==> src/rtl/rr_arbiter_router_pkg.sv <==
// Shared widths, FSM encoding and word-field helpers for the round-robin
// input-to-output FIFO router.
package router_pkg;

  localparam int DATA_W    = 10;
  localparam int DEST_W    = 2;
  localparam int LIM_W     = 3;
  localparam int NUM_PORTS = 4;

  typedef enum logic [1:0] {
    ST_RESET  = 2'd0,
    ST_INIT   = 2'd1,
    ST_IDLE   = 2'd2,
    ST_ACTIVE = 2'd3
  } state_e;

  // Destination output port is carried in the top bits of every word.
  function automatic logic [DEST_W-1:0] dest_of(input logic [DATA_W-1:0] word);
    return word[DATA_W-1 -: DEST_W];
  endfunction

endpackage

==> src/rtl/rr_arbiter_router_if.sv <==
// FIFO-side bus of the router: input FIFO heads/pops, output FIFO pushes,
// back-pressure and the threshold configuration.
interface rr_arbiter_router_if;
  import router_pkg::*;

  logic                 init;
  logic [LIM_W-1:0]     limit_low;
  logic [LIM_W-1:0]     limit_high;
  logic [NUM_PORTS-1:0] in_empty;
  logic [DATA_W-1:0]    data0_in;
  logic [DATA_W-1:0]    data1_in;
  logic [DATA_W-1:0]    data2_in;
  logic [DATA_W-1:0]    data3_in;
  logic [NUM_PORTS-1:0] pop_in;
  logic [NUM_PORTS-1:0] out_almost_full;
  logic [DATA_W-1:0]    data_out;
  logic [NUM_PORTS-1:0] push_out;
  logic [LIM_W-1:0]     thr_low;
  logic [LIM_W-1:0]     thr_high;
  logic                 idle;

  modport slave (
    input  init, limit_low, limit_high, in_empty,
    input  data0_in, data1_in, data2_in, data3_in, out_almost_full,
    output pop_in, data_out, push_out, thr_low, thr_high, idle
  );

  modport master (
    output init, limit_low, limit_high, in_empty,
    output data0_in, data1_in, data2_in, data3_in, out_almost_full,
    input  pop_in, data_out, push_out, thr_low, thr_high, idle
  );

endinterface

==> src/rtl/rr_arbiter_router_rr_grant.sv <==
// Combinational 4-way round-robin picker: first requester at or after ptr_i
// wins, so a blocked queue never stalls the others.
module rr_grant
  import router_pkg::*;
(
  input  logic [NUM_PORTS-1:0] req_i,
  input  logic [DEST_W-1:0]    ptr_i,
  output logic [NUM_PORTS-1:0] gnt_o,
  output logic [DEST_W-1:0]    idx_o,
  output logic                 vld_o
);

  logic [DEST_W-1:0] cand;

  always_comb begin
    gnt_o = '0;
    idx_o = '0;
    vld_o = 1'b0;
    cand  = '0;
    for (int k = 0; k < NUM_PORTS; k++) begin
      cand = ptr_i + DEST_W'(k);
      if (!vld_o && req_i[cand]) begin
        vld_o       = 1'b1;
        idx_o       = cand;
        gnt_o[cand] = 1'b1;
      end
    end
  end

endmodule

==> src/rtl/rr_arbiter_router.sv <==
// Central switch: pops input FIFOs 0-3 in round-robin order and pushes each
// word one cycle later into the output FIFO named by its destination field.
module rr_arbiter_router
  import router_pkg::*;
(
  input  logic                clk,
  input  logic                reset,
  rr_arbiter_router_if.slave  bus
);

  state_e               state_q, state_d;
  logic [DEST_W-1:0]    rr_ptr_q, rr_ptr_d;
  logic [DATA_W-1:0]    data_q, data_d;
  logic [NUM_PORTS-1:0] push_q, push_d;
  logic [LIM_W-1:0]     thr_low_q, thr_low_d;
  logic [LIM_W-1:0]     thr_high_q, thr_high_d;

  logic [DATA_W-1:0]    head [NUM_PORTS];
  logic [NUM_PORTS-1:0] req;
  logic [NUM_PORTS-1:0] gnt;
  logic [DEST_W-1:0]    gnt_idx;
  logic                 gnt_vld;
  logic                 grant;
  logic                 any_valid;

  assign head[0] = bus.data0_in;
  assign head[1] = bus.data1_in;
  assign head[2] = bus.data2_in;
  assign head[3] = bus.data3_in;

  // A queue only requests if its head's destination can still accept a word.
  always_comb begin
    req = '0;
    for (int i = 0; i < NUM_PORTS; i++) begin
      req[i] = ~bus.in_empty[i] & ~bus.out_almost_full[dest_of(head[i])];
    end
  end

  rr_grant u_grant (
    .req_i (req),
    .ptr_i (rr_ptr_q),
    .gnt_o (gnt),
    .idx_o (gnt_idx),
    .vld_o (gnt_vld)
  );

  assign grant     = (state_q == ST_ACTIVE) && !bus.init && gnt_vld;
  assign any_valid = ~&bus.in_empty;

  always_comb begin
    state_d    = state_q;
    rr_ptr_d   = rr_ptr_q;
    data_d     = data_q;
    push_d     = '0;
    thr_low_d  = thr_low_q;
    thr_high_d = thr_high_q;

    case (state_q)
      ST_RESET: state_d = ST_INIT;
      ST_INIT: begin
        thr_low_d  = bus.limit_low;
        thr_high_d = bus.limit_high;
        if (!bus.init) state_d = any_valid ? ST_ACTIVE : ST_IDLE;
      end
      ST_IDLE: begin
        if (bus.init)       state_d = ST_INIT;
        else if (any_valid) state_d = ST_ACTIVE;
      end
      ST_ACTIVE: begin
        if (bus.init)                   state_d = ST_INIT;
        else if (!any_valid && !grant)  state_d = ST_IDLE;
      end
      default: state_d = ST_RESET;
    endcase

    if (grant) begin
      data_d   = head[gnt_idx];
      push_d   = NUM_PORTS'(1) << dest_of(head[gnt_idx]);
      rr_ptr_d = gnt_idx + DEST_W'(1);
    end
  end

  always_ff @(posedge clk) begin
    if (reset) begin
      state_q    <= ST_RESET;
      rr_ptr_q   <= '0;
      data_q     <= '0;
      push_q     <= '0;
      thr_low_q  <= '0;
      thr_high_q <= '0;
    end else begin
      state_q    <= state_d;
      rr_ptr_q   <= rr_ptr_d;
      data_q     <= data_d;
      push_q     <= push_d;
      thr_low_q  <= thr_low_d;
      thr_high_q <= thr_high_d;
    end
  end

  assign bus.pop_in   = grant ? gnt : '0;
  assign bus.data_out = data_q;
  assign bus.push_out = push_q;
  assign bus.thr_low  = thr_low_q;
  assign bus.thr_high = thr_high_q;
  assign bus.idle     = (state_q == ST_IDLE);

endmodule

==> src/flat_wrapper.sv <==
// flat-port wrapper written by rule: the top's interface ports become plain ports
module rr_arbiter_router_flat import router_pkg::*;
  (clk, reset, bus_init, bus_limit_low, bus_limit_high, bus_in_empty, bus_data0_in, bus_data1_in, bus_data2_in, bus_data3_in, bus_out_almost_full, bus_pop_in, bus_data_out, bus_push_out, bus_thr_low, bus_thr_high, bus_idle);
  rr_arbiter_router_if bus_i ();
  input  logic clk;
  input  logic reset;
  input wire logic [$bits(bus_i.init)-1:0] bus_init;
  input wire logic [$bits(bus_i.limit_low)-1:0] bus_limit_low;
  input wire logic [$bits(bus_i.limit_high)-1:0] bus_limit_high;
  input wire logic [$bits(bus_i.in_empty)-1:0] bus_in_empty;
  input wire logic [$bits(bus_i.data0_in)-1:0] bus_data0_in;
  input wire logic [$bits(bus_i.data1_in)-1:0] bus_data1_in;
  input wire logic [$bits(bus_i.data2_in)-1:0] bus_data2_in;
  input wire logic [$bits(bus_i.data3_in)-1:0] bus_data3_in;
  input wire logic [$bits(bus_i.out_almost_full)-1:0] bus_out_almost_full;
  output wire logic [$bits(bus_i.pop_in)-1:0] bus_pop_in;
  output wire logic [$bits(bus_i.data_out)-1:0] bus_data_out;
  output wire logic [$bits(bus_i.push_out)-1:0] bus_push_out;
  output wire logic [$bits(bus_i.thr_low)-1:0] bus_thr_low;
  output wire logic [$bits(bus_i.thr_high)-1:0] bus_thr_high;
  output wire logic [$bits(bus_i.idle)-1:0] bus_idle;
  assign bus_i.init = bus_init;
  assign bus_i.limit_low = bus_limit_low;
  assign bus_i.limit_high = bus_limit_high;
  assign bus_i.in_empty = bus_in_empty;
  assign bus_i.data0_in = bus_data0_in;
  assign bus_i.data1_in = bus_data1_in;
  assign bus_i.data2_in = bus_data2_in;
  assign bus_i.data3_in = bus_data3_in;
  assign bus_i.out_almost_full = bus_out_almost_full;
  assign bus_pop_in = bus_i.pop_in;
  assign bus_data_out = bus_i.data_out;
  assign bus_push_out = bus_i.push_out;
  assign bus_thr_low = bus_i.thr_low;
  assign bus_thr_high = bus_i.thr_high;
  assign bus_idle = bus_i.idle;
  rr_arbiter_router u_core (.clk(clk), .reset(reset), .bus(bus_i));
endmodule
==> config.mk <==
export PLATFORM = asap7
export DESIGN_NAME = rr_arbiter_router_flat
export DESIGN_NICKNAME = d
export VERILOG_FILES = /design/src/rtl/rr_arbiter_router_pkg.sv /design/src/rtl/rr_arbiter_router_if.sv /design/src/rtl/rr_arbiter_router_rr_grant.sv /design/src/rtl/rr_arbiter_router.sv /design/src/flat_wrapper.sv
export SDC_FILE = /design/constraint.sdc
export NUM_CORES = 1
export LEC_CHECK = 0
export BUFFER_PORTS_ARGS = -buffer_cell BUFx4_ASAP7_75t_R
export CORE_ASPECT_RATIO = 0.9
export CORE_MARGIN = 1
export CORE_UTILIZATION = 45
export CORNER = WC
export CTS_CLUSTER_SIZE = 40
export DETAILED_ROUTE_END_ITERATION = 7
export PLACE_DENSITY = 0.74
export SKIP_CTS_REPAIR_TIMING = 1
export SYNTH_ARGS = -nofsm -noshare
export SYNTH_HDL_FRONTEND = slang
export SYNTH_HIERARCHICAL = 1
export SYNTH_MINIMUM_KEEP_SIZE = 0
export SYNTH_SLANG_ARGS = --single-unit
export TNS_END_PERCENT = 5
==> constraint.sdc <==
# times in ps, capacitances in fF
create_clock -name clk -period 900 [get_ports clk]
set_input_delay 90 -clock clk [delete_from_list [all_inputs] [get_ports clk]]
set_output_delay 90 -clock clk [all_outputs]
set_load 1 [all_outputs]
### After elaboration in Yosys (flattened, before gate mapping)

Cells that the tools add are included.

* RAM bits: 0
* latch bits: 0
* register bits: 24
* output and inout bits: 25
* memories kept: 0
* memory bits (read-only): 0

* bitwise logic cells: 17
* divide/modulo/power cells: 0
* reductions and logical operators: 19
* $add $sub $neg: 4
* multiplexer cells: 47
* equality and inequality tests: 6
* $mul: 0
* shift operators: 1
* order comparisons: 13

Operator list (number)
* < comparator 2 x 3 -> 1 bit, second input constant: 8
* binary-select mux 10 bit (select 2 bit): 1
* two-way mux 10 bit: 2
* two-way mux 4 bit: 5
* two-way mux 2 bit: 9
* two-way mux 1 bit: 17
* binary-select mux 1 bit (select 2 bit): 8
* bitwise OR 4 bit: 3
* logical AND 1 bit: 10
* inverter 1 bit: 9
* demux 1 bit (select 2 bit): 4
* greater-or-equal comparator 2 x 1 -> 1 bit, second input constant: 4
* one-hot mux 2 bit (4 select lines): 1
* inequality test 3 bit, second input constant: 2
* zero test 1 bit: 5
* adder 2 x 1 -> 2 bit, second input constant: 2
* adder 2 bit, second input constant: 2
* AND 1 bit: 4
* equality test 2 bit, second input constant: 2
* AND reduction 4 bit: 1
* left shift 1 x 2 -> 4 bit, first input constant: 1
* greater-or-equal comparator 3 bit, second input constant: 1
* inverter 2 -> 3 bit: 1
* AND reduction 3 bit: 1
* other kinds (4): 4

### Longest topological paths before layout

Gate-level depths: netlist of run 1.

* depth after elaboration: 22
* depth in mapped cells: 13

### Modules after synthesis

The synthesis of run 1 kept the hierarchy.

By module, submodules not included
* rr_arbiter_router: area an instance 23.255 µm², cells each 223, instances 1
* rr_grant: area an instance 3.951 µm², cells each 36, instances 1

### Worst setup path after synthesis of run 1

OpenSTA, ideal clock, no wires.

* path kind: input port to flip-flop
* start: input bus_out_almost_full[2]
* end: register u_core.push_q[2] (netlist: u_core/bus.push_out[2])
* slack: 352.6 ps
* required time: 870.5 ps
* cell stages on the path: 12
* path buffers: 2
* arrival: 518.0 ps
* setup time: 29.5 ps
* path through: INVx1 > OA211x2 > OA21x2 > BUFx3 > AO21x1 > AO21x1 > AOI22x1 > BUFx3 > NAND2x1 > OA211x2 > NOR2x1 > AND3x1

* cells in the longest elaborated chain, start to end: 21
* elaborated cells between the ends (all ways): 46
* those cells by class: shift (1); mux (27); bitwise (10); reduce/logical (8)

Ends and longest elaborated chain
* from (decl): RTL line flat_wrapper.sv:15 `input wire logic [$bits(bus_i.out_almost_full)-1:0] bus_out_almost_full;`
* binary-select mux 1 bit (select 2 bit) (*): RTL line rr_arbiter_router.sv:35 `req[i] = ~bus.in_empty[i] & ~bus.out_almost_full[dest_of(head[i])];`
* two-way mux 1 bit (implied by the code) (*): RTL line rr_arbiter_router.sv:35
* inverter 1 bit (*): RTL line rr_arbiter_router.sv:35
* AND 1 bit (*): RTL line rr_arbiter_router.sv:35
* net u_core.req[1]: RTL line rr_arbiter_router.sv:19 `logic [NUM_PORTS-1:0] req;`
* binary-select mux 1 bit (select 2 bit): RTL line rr_arbiter_router_rr_grant.sv:22 `if (!vld_o && req_i[cand]) begin`
* two-way mux 1 bit (implied by the code): RTL line rr_arbiter_router_rr_grant.sv:22
* two-way mux 1 bit: RTL line rr_arbiter_router_rr_grant.sv:22
* [6 not listed]
* zero test 1 bit: RTL line rr_arbiter_router_rr_grant.sv:22
* logical AND 1 bit: RTL line rr_arbiter_router_rr_grant.sv:22
* two-way mux 2 bit (*): RTL line rr_arbiter_router_rr_grant.sv:22
* net u_core.gnt_idx[1]: RTL line rr_arbiter_router.sv:21 `logic [DEST_W-1:0] gnt_idx;`
* inverter 2 -> 3 bit (implied by the code) (*): RTL line rr_arbiter_router.sv:78 `push_d = NUM_PORTS'(1) << dest_of(head[gnt_idx]);`
* binary-select mux 10 bit (select 2 bit) (*): RTL line rr_arbiter_router.sv:78
* two-way mux 10 bit (implied by the code) (*) (2 in series): RTL line rr_arbiter_router.sv:78
* left shift 1 x 2 -> 4 bit (*): RTL line rr_arbiter_router.sv:78
* to (signal assigned): RTL line rr_arbiter_router.sv:95 `push_q <= push_d;`
* to (decl): RTL line rr_arbiter_router.sv:14 `logic [NUM_PORTS-1:0] push_q, push_d;`

Mark *: on every way through the listed nets, which the timed path passes. The rest lies on a longest branch. The select of a mux whose other input is x is not followed.
A chain may end at the register's enable or synchronous reset.

### Worst setup path in the final report of run 1

* start: input bus_data0_in[8]
* end: output bus_pop_in[3]

* cells in the longest elaborated chain, start to end: 18
* elaborated cells between the ends (all ways): 31
* those cells by class: mux (19); bitwise (5); reduce/logical (7)

Ends and longest elaborated chain
* from (decl): RTL line flat_wrapper.sv:11 `input wire logic [$bits(bus_i.data0_in)-1:0] bus_data0_in;`
* binary-select mux 1 bit (select 2 bit) (*): RTL line rr_arbiter_router.sv:35
* two-way mux 1 bit (implied by the code) (*): RTL line rr_arbiter_router.sv:35
* inverter 1 bit (*): RTL line rr_arbiter_router.sv:35
* AND 1 bit (*): RTL line rr_arbiter_router.sv:35
* net u_core.req[0]: RTL line rr_arbiter_router.sv:19
* binary-select mux 1 bit (select 2 bit): RTL line rr_arbiter_router_rr_grant.sv:22
* two-way mux 1 bit (implied by the code): RTL line rr_arbiter_router_rr_grant.sv:22
* two-way mux 1 bit: RTL line rr_arbiter_router_rr_grant.sv:22
* [4 not listed]
* logical AND 1 bit: RTL line rr_arbiter_router_rr_grant.sv:22
* two-way mux 1 bit: RTL line rr_arbiter_router_rr_grant.sv:22
* zero test 1 bit: RTL line rr_arbiter_router_rr_grant.sv:22
* logical AND 1 bit: RTL line rr_arbiter_router_rr_grant.sv:22
* two-way mux 1 bit (*): RTL line rr_arbiter_router_rr_grant.sv:22
* net u_core.gnt_vld: RTL line rr_arbiter_router.sv:22 `logic gnt_vld;`
* logical AND 1 bit (*): RTL line rr_arbiter_router.sv:47 `assign grant = (state_q == ST_ACTIVE) && !bus.init && gnt_vld;`
* two-way mux 4 bit (*): RTL line rr_arbiter_router.sv:101 `assign bus.pop_in = grant ? gnt : '0;`
* to (decl): RTL line flat_wrapper.sv:16 `output wire logic [$bits(bus_i.pop_in)-1:0] bus_pop_in;`

Marked as above.

==> results of run 1 <==
-- cell families (layout without fill, tap and decap cells) --
family / Yosys count / in the layout / share of synthesized area, %
buf+inv: 83 / 145 / 18.70
compound gates: 76 / 76 / 30.17
simple gates: 75 / 75 / 24.81
flops: 24 / 24 / 25.72
xor+xnor: 1 / 1 / 0.5895
-- how the worst max path moves through the flow --
| stage | endpoint | slack (ps) | depth (start not counted) |
|---|---|---|---|
| floorplan | u_core/bus.push_out[2] | 353 | 12 |
| global placement | u_core/bus.push_out[1] | 256 | 12 |
| detailed placement | u_core/bus.push_out[2] | 245 | 12 |
| CTS | bus_pop_in[3] | 327 | 10 |
| global route | bus_pop_in[3] | 313 | 10 |
| finish | bus_pop_in[3] | 327 | 10 |
-- cells in the final DEF, fill, tap and decap left out, types with 2 or more instances in the layout --
master    synthesis  final
INVx1            58     58
NOR2x1           13     13
DFFHQNx1         24     24
BUFx4             0     81
OR3x1             2      2
BUFx2            15      3
AO21x1           23     23
OR2x2             3      3
AND3x1           14     14
OA211x2          39     39
AOI21x1           3      3
AND2x2            7      7
NAND2x1          31     31
OA21x2            6      6
-- flip-flops by register name, summed over array words and instances (netlist names) --
| name | flops |
|---|---|
| u_core/state_q | 2 |
| u_core/bus.push_out | 4 |
| u_core/bus.thr_low | 3 |
| u_core/rr_ptr_q | 2 |
| u_core/bus.thr_high | 3 |
| u_core/bus.data_out | 10 |
-- per-stage QoR --
| step | worst slack [ps] | hold slack [ps] | area [sq um] | utilization (%) | instances |
|---|---|---|---|---|---|
| CTS | 327.3 | 29.12 | 35.06 | 58.99 | 375 |
| detailed placement | 245.4 | 114.2 | 34.73 | 58.43 | 371 |
| global placement | 256.1 | 114.0 | 34.73 | 58.43 | 371 |
| finish | 327.4 | 29.66 | 35.06 | 58.99 | 375 |
| global route | 312.7 | 23.61 | 35.06 | 58.99 | 375 |
| floorplan | 352.6 | 81.32 | 27.21 | - | 259 |
-- cell type report --
class	count	area, sq um	area share, %
Multi-Input combinational cell	152	15.12	43.12
Timing Repair Buffer	82	8.354	23.83
Sequential cell	24	6.998	19.96
Inverter	59	2.683	7.651
Tap cell	54	1.575	4.491
Clock buffer	4	0.3353	0.9563
-- synth_stat cells --
master / number
BUFx2: 15
NAND2x2: 1
NOR2x1: 13
OA21x2: 6
OAI21x1: 1
OR3x1: 2
BUFx6f: 3
DFFHQNx1: 24
OR2x2: 3
AO21x1: 23
OA211x2: 39
OR4x1: 1
OR4x2: 1
BUFx12f: 2
AND3x1: 14
AOI22x1: 1
BUFx3: 4
OAI22x1: 1
INVx8: 1
AO22x1: 1
XOR2x2: 1
NAND2x1: 31
OA22x2: 1
NOR2x2: 1
AND5x1: 1
INVx1: 58
AND2x2: 7
AOI21x1: 3
-- worst max-delay path, delay by kind of cell --
kind | cells | cell delay (ps)
and+or+nand+nor | 5 | 186
AOI/OAI and AO/OA | 2 | 112
buffers and inverters | 3 | 92
-- metal layers --
layer	GRT usage, %	wire [um]
M7	0	0
M3	13.44	243
M4	2.942	61
M6	0	0
M2	16.97	220
M5	4.611	53
-- power groups by stage --
stage / sequential, mW / clock, mW / combinational [mW]
2_1_floorplan: 0.0271 / 0 / 0.0200
3_3_place_gp: 0.0273 / 0 / 0.0262
3_5_place_dp: 0.0273 / 0 / 0.0264
4_1_cts: 0.0263 / 0.0118 / 0.0264
5_1_grt: 0.0263 / 0.0125 / 0.0277
6_report: 0.0263 / 0.0116 / 0.0263
==> results.toml, run 1 <==
[synthesis]
syn_inst = 259
syn_nets = 316
ys_ff_latch = 24
synth_area_leaders = "DFFHQNx1 26%, OA211x2 17%, NAND2x1 10%, INVx1 9.3%, AO21x1 7.4%"
synth_top_area_share_pct = 25.72
syn-mean-instance-area_sq_um = 0.1050
synth_cell_types = 28
yosysWarningCount = 34
syn_area_sq_um = 27.21
yosysTopAreaCell = "DFFHQNx1"
ys_seq_area_share_pct = 25.72

[power]
swShare_pct = 29.54
power.density_nw_per_um2 = 1830
switchingPower_mw = 0.01896
combinationalPowerShare_pct = 41.0
vdd_drop_max_mv = 0.4161
p_total_mw = 0.06417
pwr-share-clk_pct = 18.1
power.leakage_nw = 470.1
seqPwrFrac_pct = 40.9
p_int_mw = 0.04475

[critical_path]
endpoint_kind = "output pin"
cp-startpoint = "bus_data0_in[8]"
startpoint_type = "input port"
crit_top_cell = "BUFx4"
critPathMaxStageDelay_ps = 64
reg2reg_to = "u_core/bus.push_out[1]"
slowest_stage = "OR4x1"
crit_type = "in -> out"
r2r_cells = 9
cp.arrival_ps = 483
ff2ff_setup_slack_ps = 340
worstPathRequired_ps = 810
path_cells = "BUFx4, NAND2x1, OA211x2, OA21x2, OR4x1, INVx1, OR3x1, NOR2x1, AND2x2, BUFx4"
timing.rr.start = "u_core/rr_ptr_q[1]"
crit_fanout = 10

[hold_path]
hold_path_class = "in -> reg"
hold_end = "u_core/state_q[0]"
worstHoldStart = "reset"
hold_depth = 2

[die]
rows = 27
io_pins = 82
chipWidth_um = 10.20
die_h_um = 9.376
initial_core_util_pct = 45.77
core-area_sq_um = 59.44
die-area_sq_um = 95.60

[sta]
slew_violations = 0
fmax_mhz = 1746
finalCritPeriodShare_pct = 63.62
clock_skew_ps = 7.325
post-route-min-period_ps = 572.6
maxSlewHeadroom_pct = 44.29
finalHoldViolCount = 0
tightestPinTransition_ps = 178.3
rsz0062_at_grt = "no"
setup-violations-final = 0
setup_tns_ps = 0

[route]
drc = 0
drt_first_iter_violations = 80
wl_per_cell_um = 1.541
antenna_left = 0
routed_wl_um = 578
dr.pass1.iters = 4
vias = 2275
routed_via_density = 6.067

[run_status]
status = "finished clean"

[clock_network]
cts.path.max_buffers = 2
htreeDepth = 1
cts_tree = "done"
clock_sinks = 24
insertion_delay_ps = 73
cts-root-buf = "BUFx2"
clk_pin_slew_ps = 63
numCtsBuffers = 3

[final_layout]
synthToLayoutAreaGrowth_pct = 28.89
nNetsFinal = 379
fill_cells = 368
antenna_cells = 0
drive_gt1_share_pct = 45.79

[grt]
grt_pass1_vias = 2202
grt_pass1_wl_um = 953
grt_usage_pct = 7.684
overflow = 0
grt_max_degree = 38

[place]
dp_hpwl_um = 484.9
gp_congestion = 0.5324
portBuffers = 81

[run]
max_cap_violations = 0
Note: power is estimated with default switching activity, not from simulation.
==> run 2: changes to the inputs <==
Clock period 900 ps to 550 ps, I/O delays scaled along.
==> run 2 against run 1 <==
Non-clock buffer count is 8 higher. Sequential share of layout area decreased by 0.33 points. Combinational power rose by 67%. Cell count rose by 2.1%. Hold slack got worse by 11 ps. Setup slack lost 310 ps. Critical path depth rose by 1. Sequential power grew 63%. First-iteration DRC count is 6.3% lower. Critical endpoint is now bus_pop_in[0]. Largest power group is now combinational logic.
==> results.toml, run 2 (synthesis results as in run 1) <==
[sta]
finalHoldViolCount = 0
setup_tns_ps = 0
finalCritPeriodShare_pct = 96.21
tightestPinTransition_ps = 170.5
maxSlewHeadroom_pct = 46.73
slew_violations = 0
fmax_mhz = 1890
rsz0062_at_grt = "no"
clock_skew_ps = 6.240
setup-violations-final = 0
post-route-min-period_ps = 529.1

[die]
chipWidth_um = 10.20
initial_core_util_pct = 45.77
die_h_um = 9.376
die-area_sq_um = 95.60
rows = 27
io_pins = 82
core-area_sq_um = 59.44

[route]
wl_m2_um = 214
drc = 0
antenna_left = 0
routed_wl_um = 569
routed-wl-m4_um = 61
drt_first_iter_violations = 75
top_layer = "M5"
routed_via_density = 5.927
wl_m3_um = 252
vias = 2270
wl_per_cell_um = 1.486
dr.pass1.iters = 4

[power]
power.density_nw_per_um2 = 2926
p_total_mw = 0.1043
vdd_drop_max_mv = 0.9137
power.leakage_nw = 482.9

[place]
dp_cells = 378
portBuffers = 81
place_area_sq_um = 35.30
dp_hpwl_um = 487
gp_congestion = 0.5436

[clock_network]
htreeDepth = 1
clk_pin_slew_ps = 64
insertion_delay_ps = 73
cts_tree = "done"
cts-root-buf = "BUFx2"
cts.path.max_buffers = 2
clock_sinks = 24
numCtsBuffers = 3

[grt]
grt_usage_pct = 7.414
overflow = 0
grt_pass1_vias = 2151
grt_max_degree = 42
grt_pass1_wl_um = 928

[final_layout]
synthToLayoutAreaGrowth_pct = 31.08
antenna_cells = 0
stdcell_count = 383
layout_commonest_cell = "BUFx4"
drive_gt1_share_pct = 47.11
final_cell_mix = "81 x BUFx4, 58 x INVx1, 39 x OA211x2"
largest_reg_flops = 10
nNetsFinal = 387
final_area_sq_um = 35.66

[critical_path]
path_cells = "BUFx4, NAND2x1, OA211x2, OA21x2, BUFx2, OR4x1, INVx1, OR3x1, NOR2x1, AND2x2, BUFx4"
worstPathRequired_ps = 495
critPathMaxStageDelay_ps = 60
crit_family = "simple AND/OR/NAND/NOR gates"
cp.arrival_ps = 474
crit_fanout = 5
endpoint_kind = "output pin"
slowest_stage = "OR4x1"
crit_type = "in -> out"
startpoint_type = "input port"
crit_top_cell = "BUFx4"
path_buf_inv = 4

[run]
max_cap_violations = 0

[run_status]
status = "finished clean"

[hold_path]
hold_path_class = "in -> reg"
[run 2: changes by cell type in the layout (fill, tap and decap cells not counted), sizes merged]
cell	previous run	this run
BUF	86	93
INV	59	60
[run 2: worst register-to-register path, delay by kind of cell, from the launching register on]
kind            cells  stage delay, ps
compound gates      4             169
buf+inv             4             165
simple gates        2              46
flops               1              88
[run 2: final timing paths]
| kind | from | endpoint | slack (ps) | depth (start not counted) |
|---|---|---|---|---|
| setup / recovery | bus_data2_in[8] | bus_pop_in[0] | 21 | 11 |
| hold / removal | reset | u_core/state_q[0] | 19 | 3 |
| setup reg to reg | u_core/rr_ptr_q[1] | u_core/bus.data_out[2] | 63 | 10 |
| hold reg to reg | u_core/bus.data_out[1] | u_core/bus.data_out[1] | 112 | 3 |
[run 2: where the power goes]
part / internal, mW / switching [mW] / total [mW]
registers: 0.0421 / 0.000728 / 0.0429
logic: 0.0249 / 0.0185 / 0.0438
clock network: 0.00509 / 0.0125 / 0.0176
total: 0.0722 / 0.0317 / 0.104
[run 2: per-layer routing]
layer | global-route usage [%] | vias to the layer above
M1 | - | 975
M2 | 16.47 | 1107
M3 | 13.90 | 141
M4 | 2.503 | 47
M5 | 3.402 | 0
M6 | 0 | 0
M7 | 0 | -
[run 2: final cells by class]
cell class / instances / area (sq um)
Clock buffer: 3 / 0.2187
Timing Repair Buffer: 90 / 8.996
Clock inverter: 1 / 0.07290
Sequential cell: 24 / 6.998
Multi-Input combinational cell: 152 / 15.12
Inverter: 59 / 2.683
Fill cell: 342 / 23.78
Tap cell: 54 / 1.575
[run 2: through the flow]
| step | worst slack (ps) | hold WS (ps) | util, % |
|---|---|---|---|
| after floorplan | 37.58 | 46.32 | - |
| after global placement | 13.18 | 85.37 | 59.38 |
| after detailed placement | 7.695 | 86.56 | 59.38 |
| after CTS | 13.06 | -5.461 | 59.87 |
| after global routing | 10.22 | 16.43 | 60.00 |
| final | 20.87 | 18.71 | 60.00 |
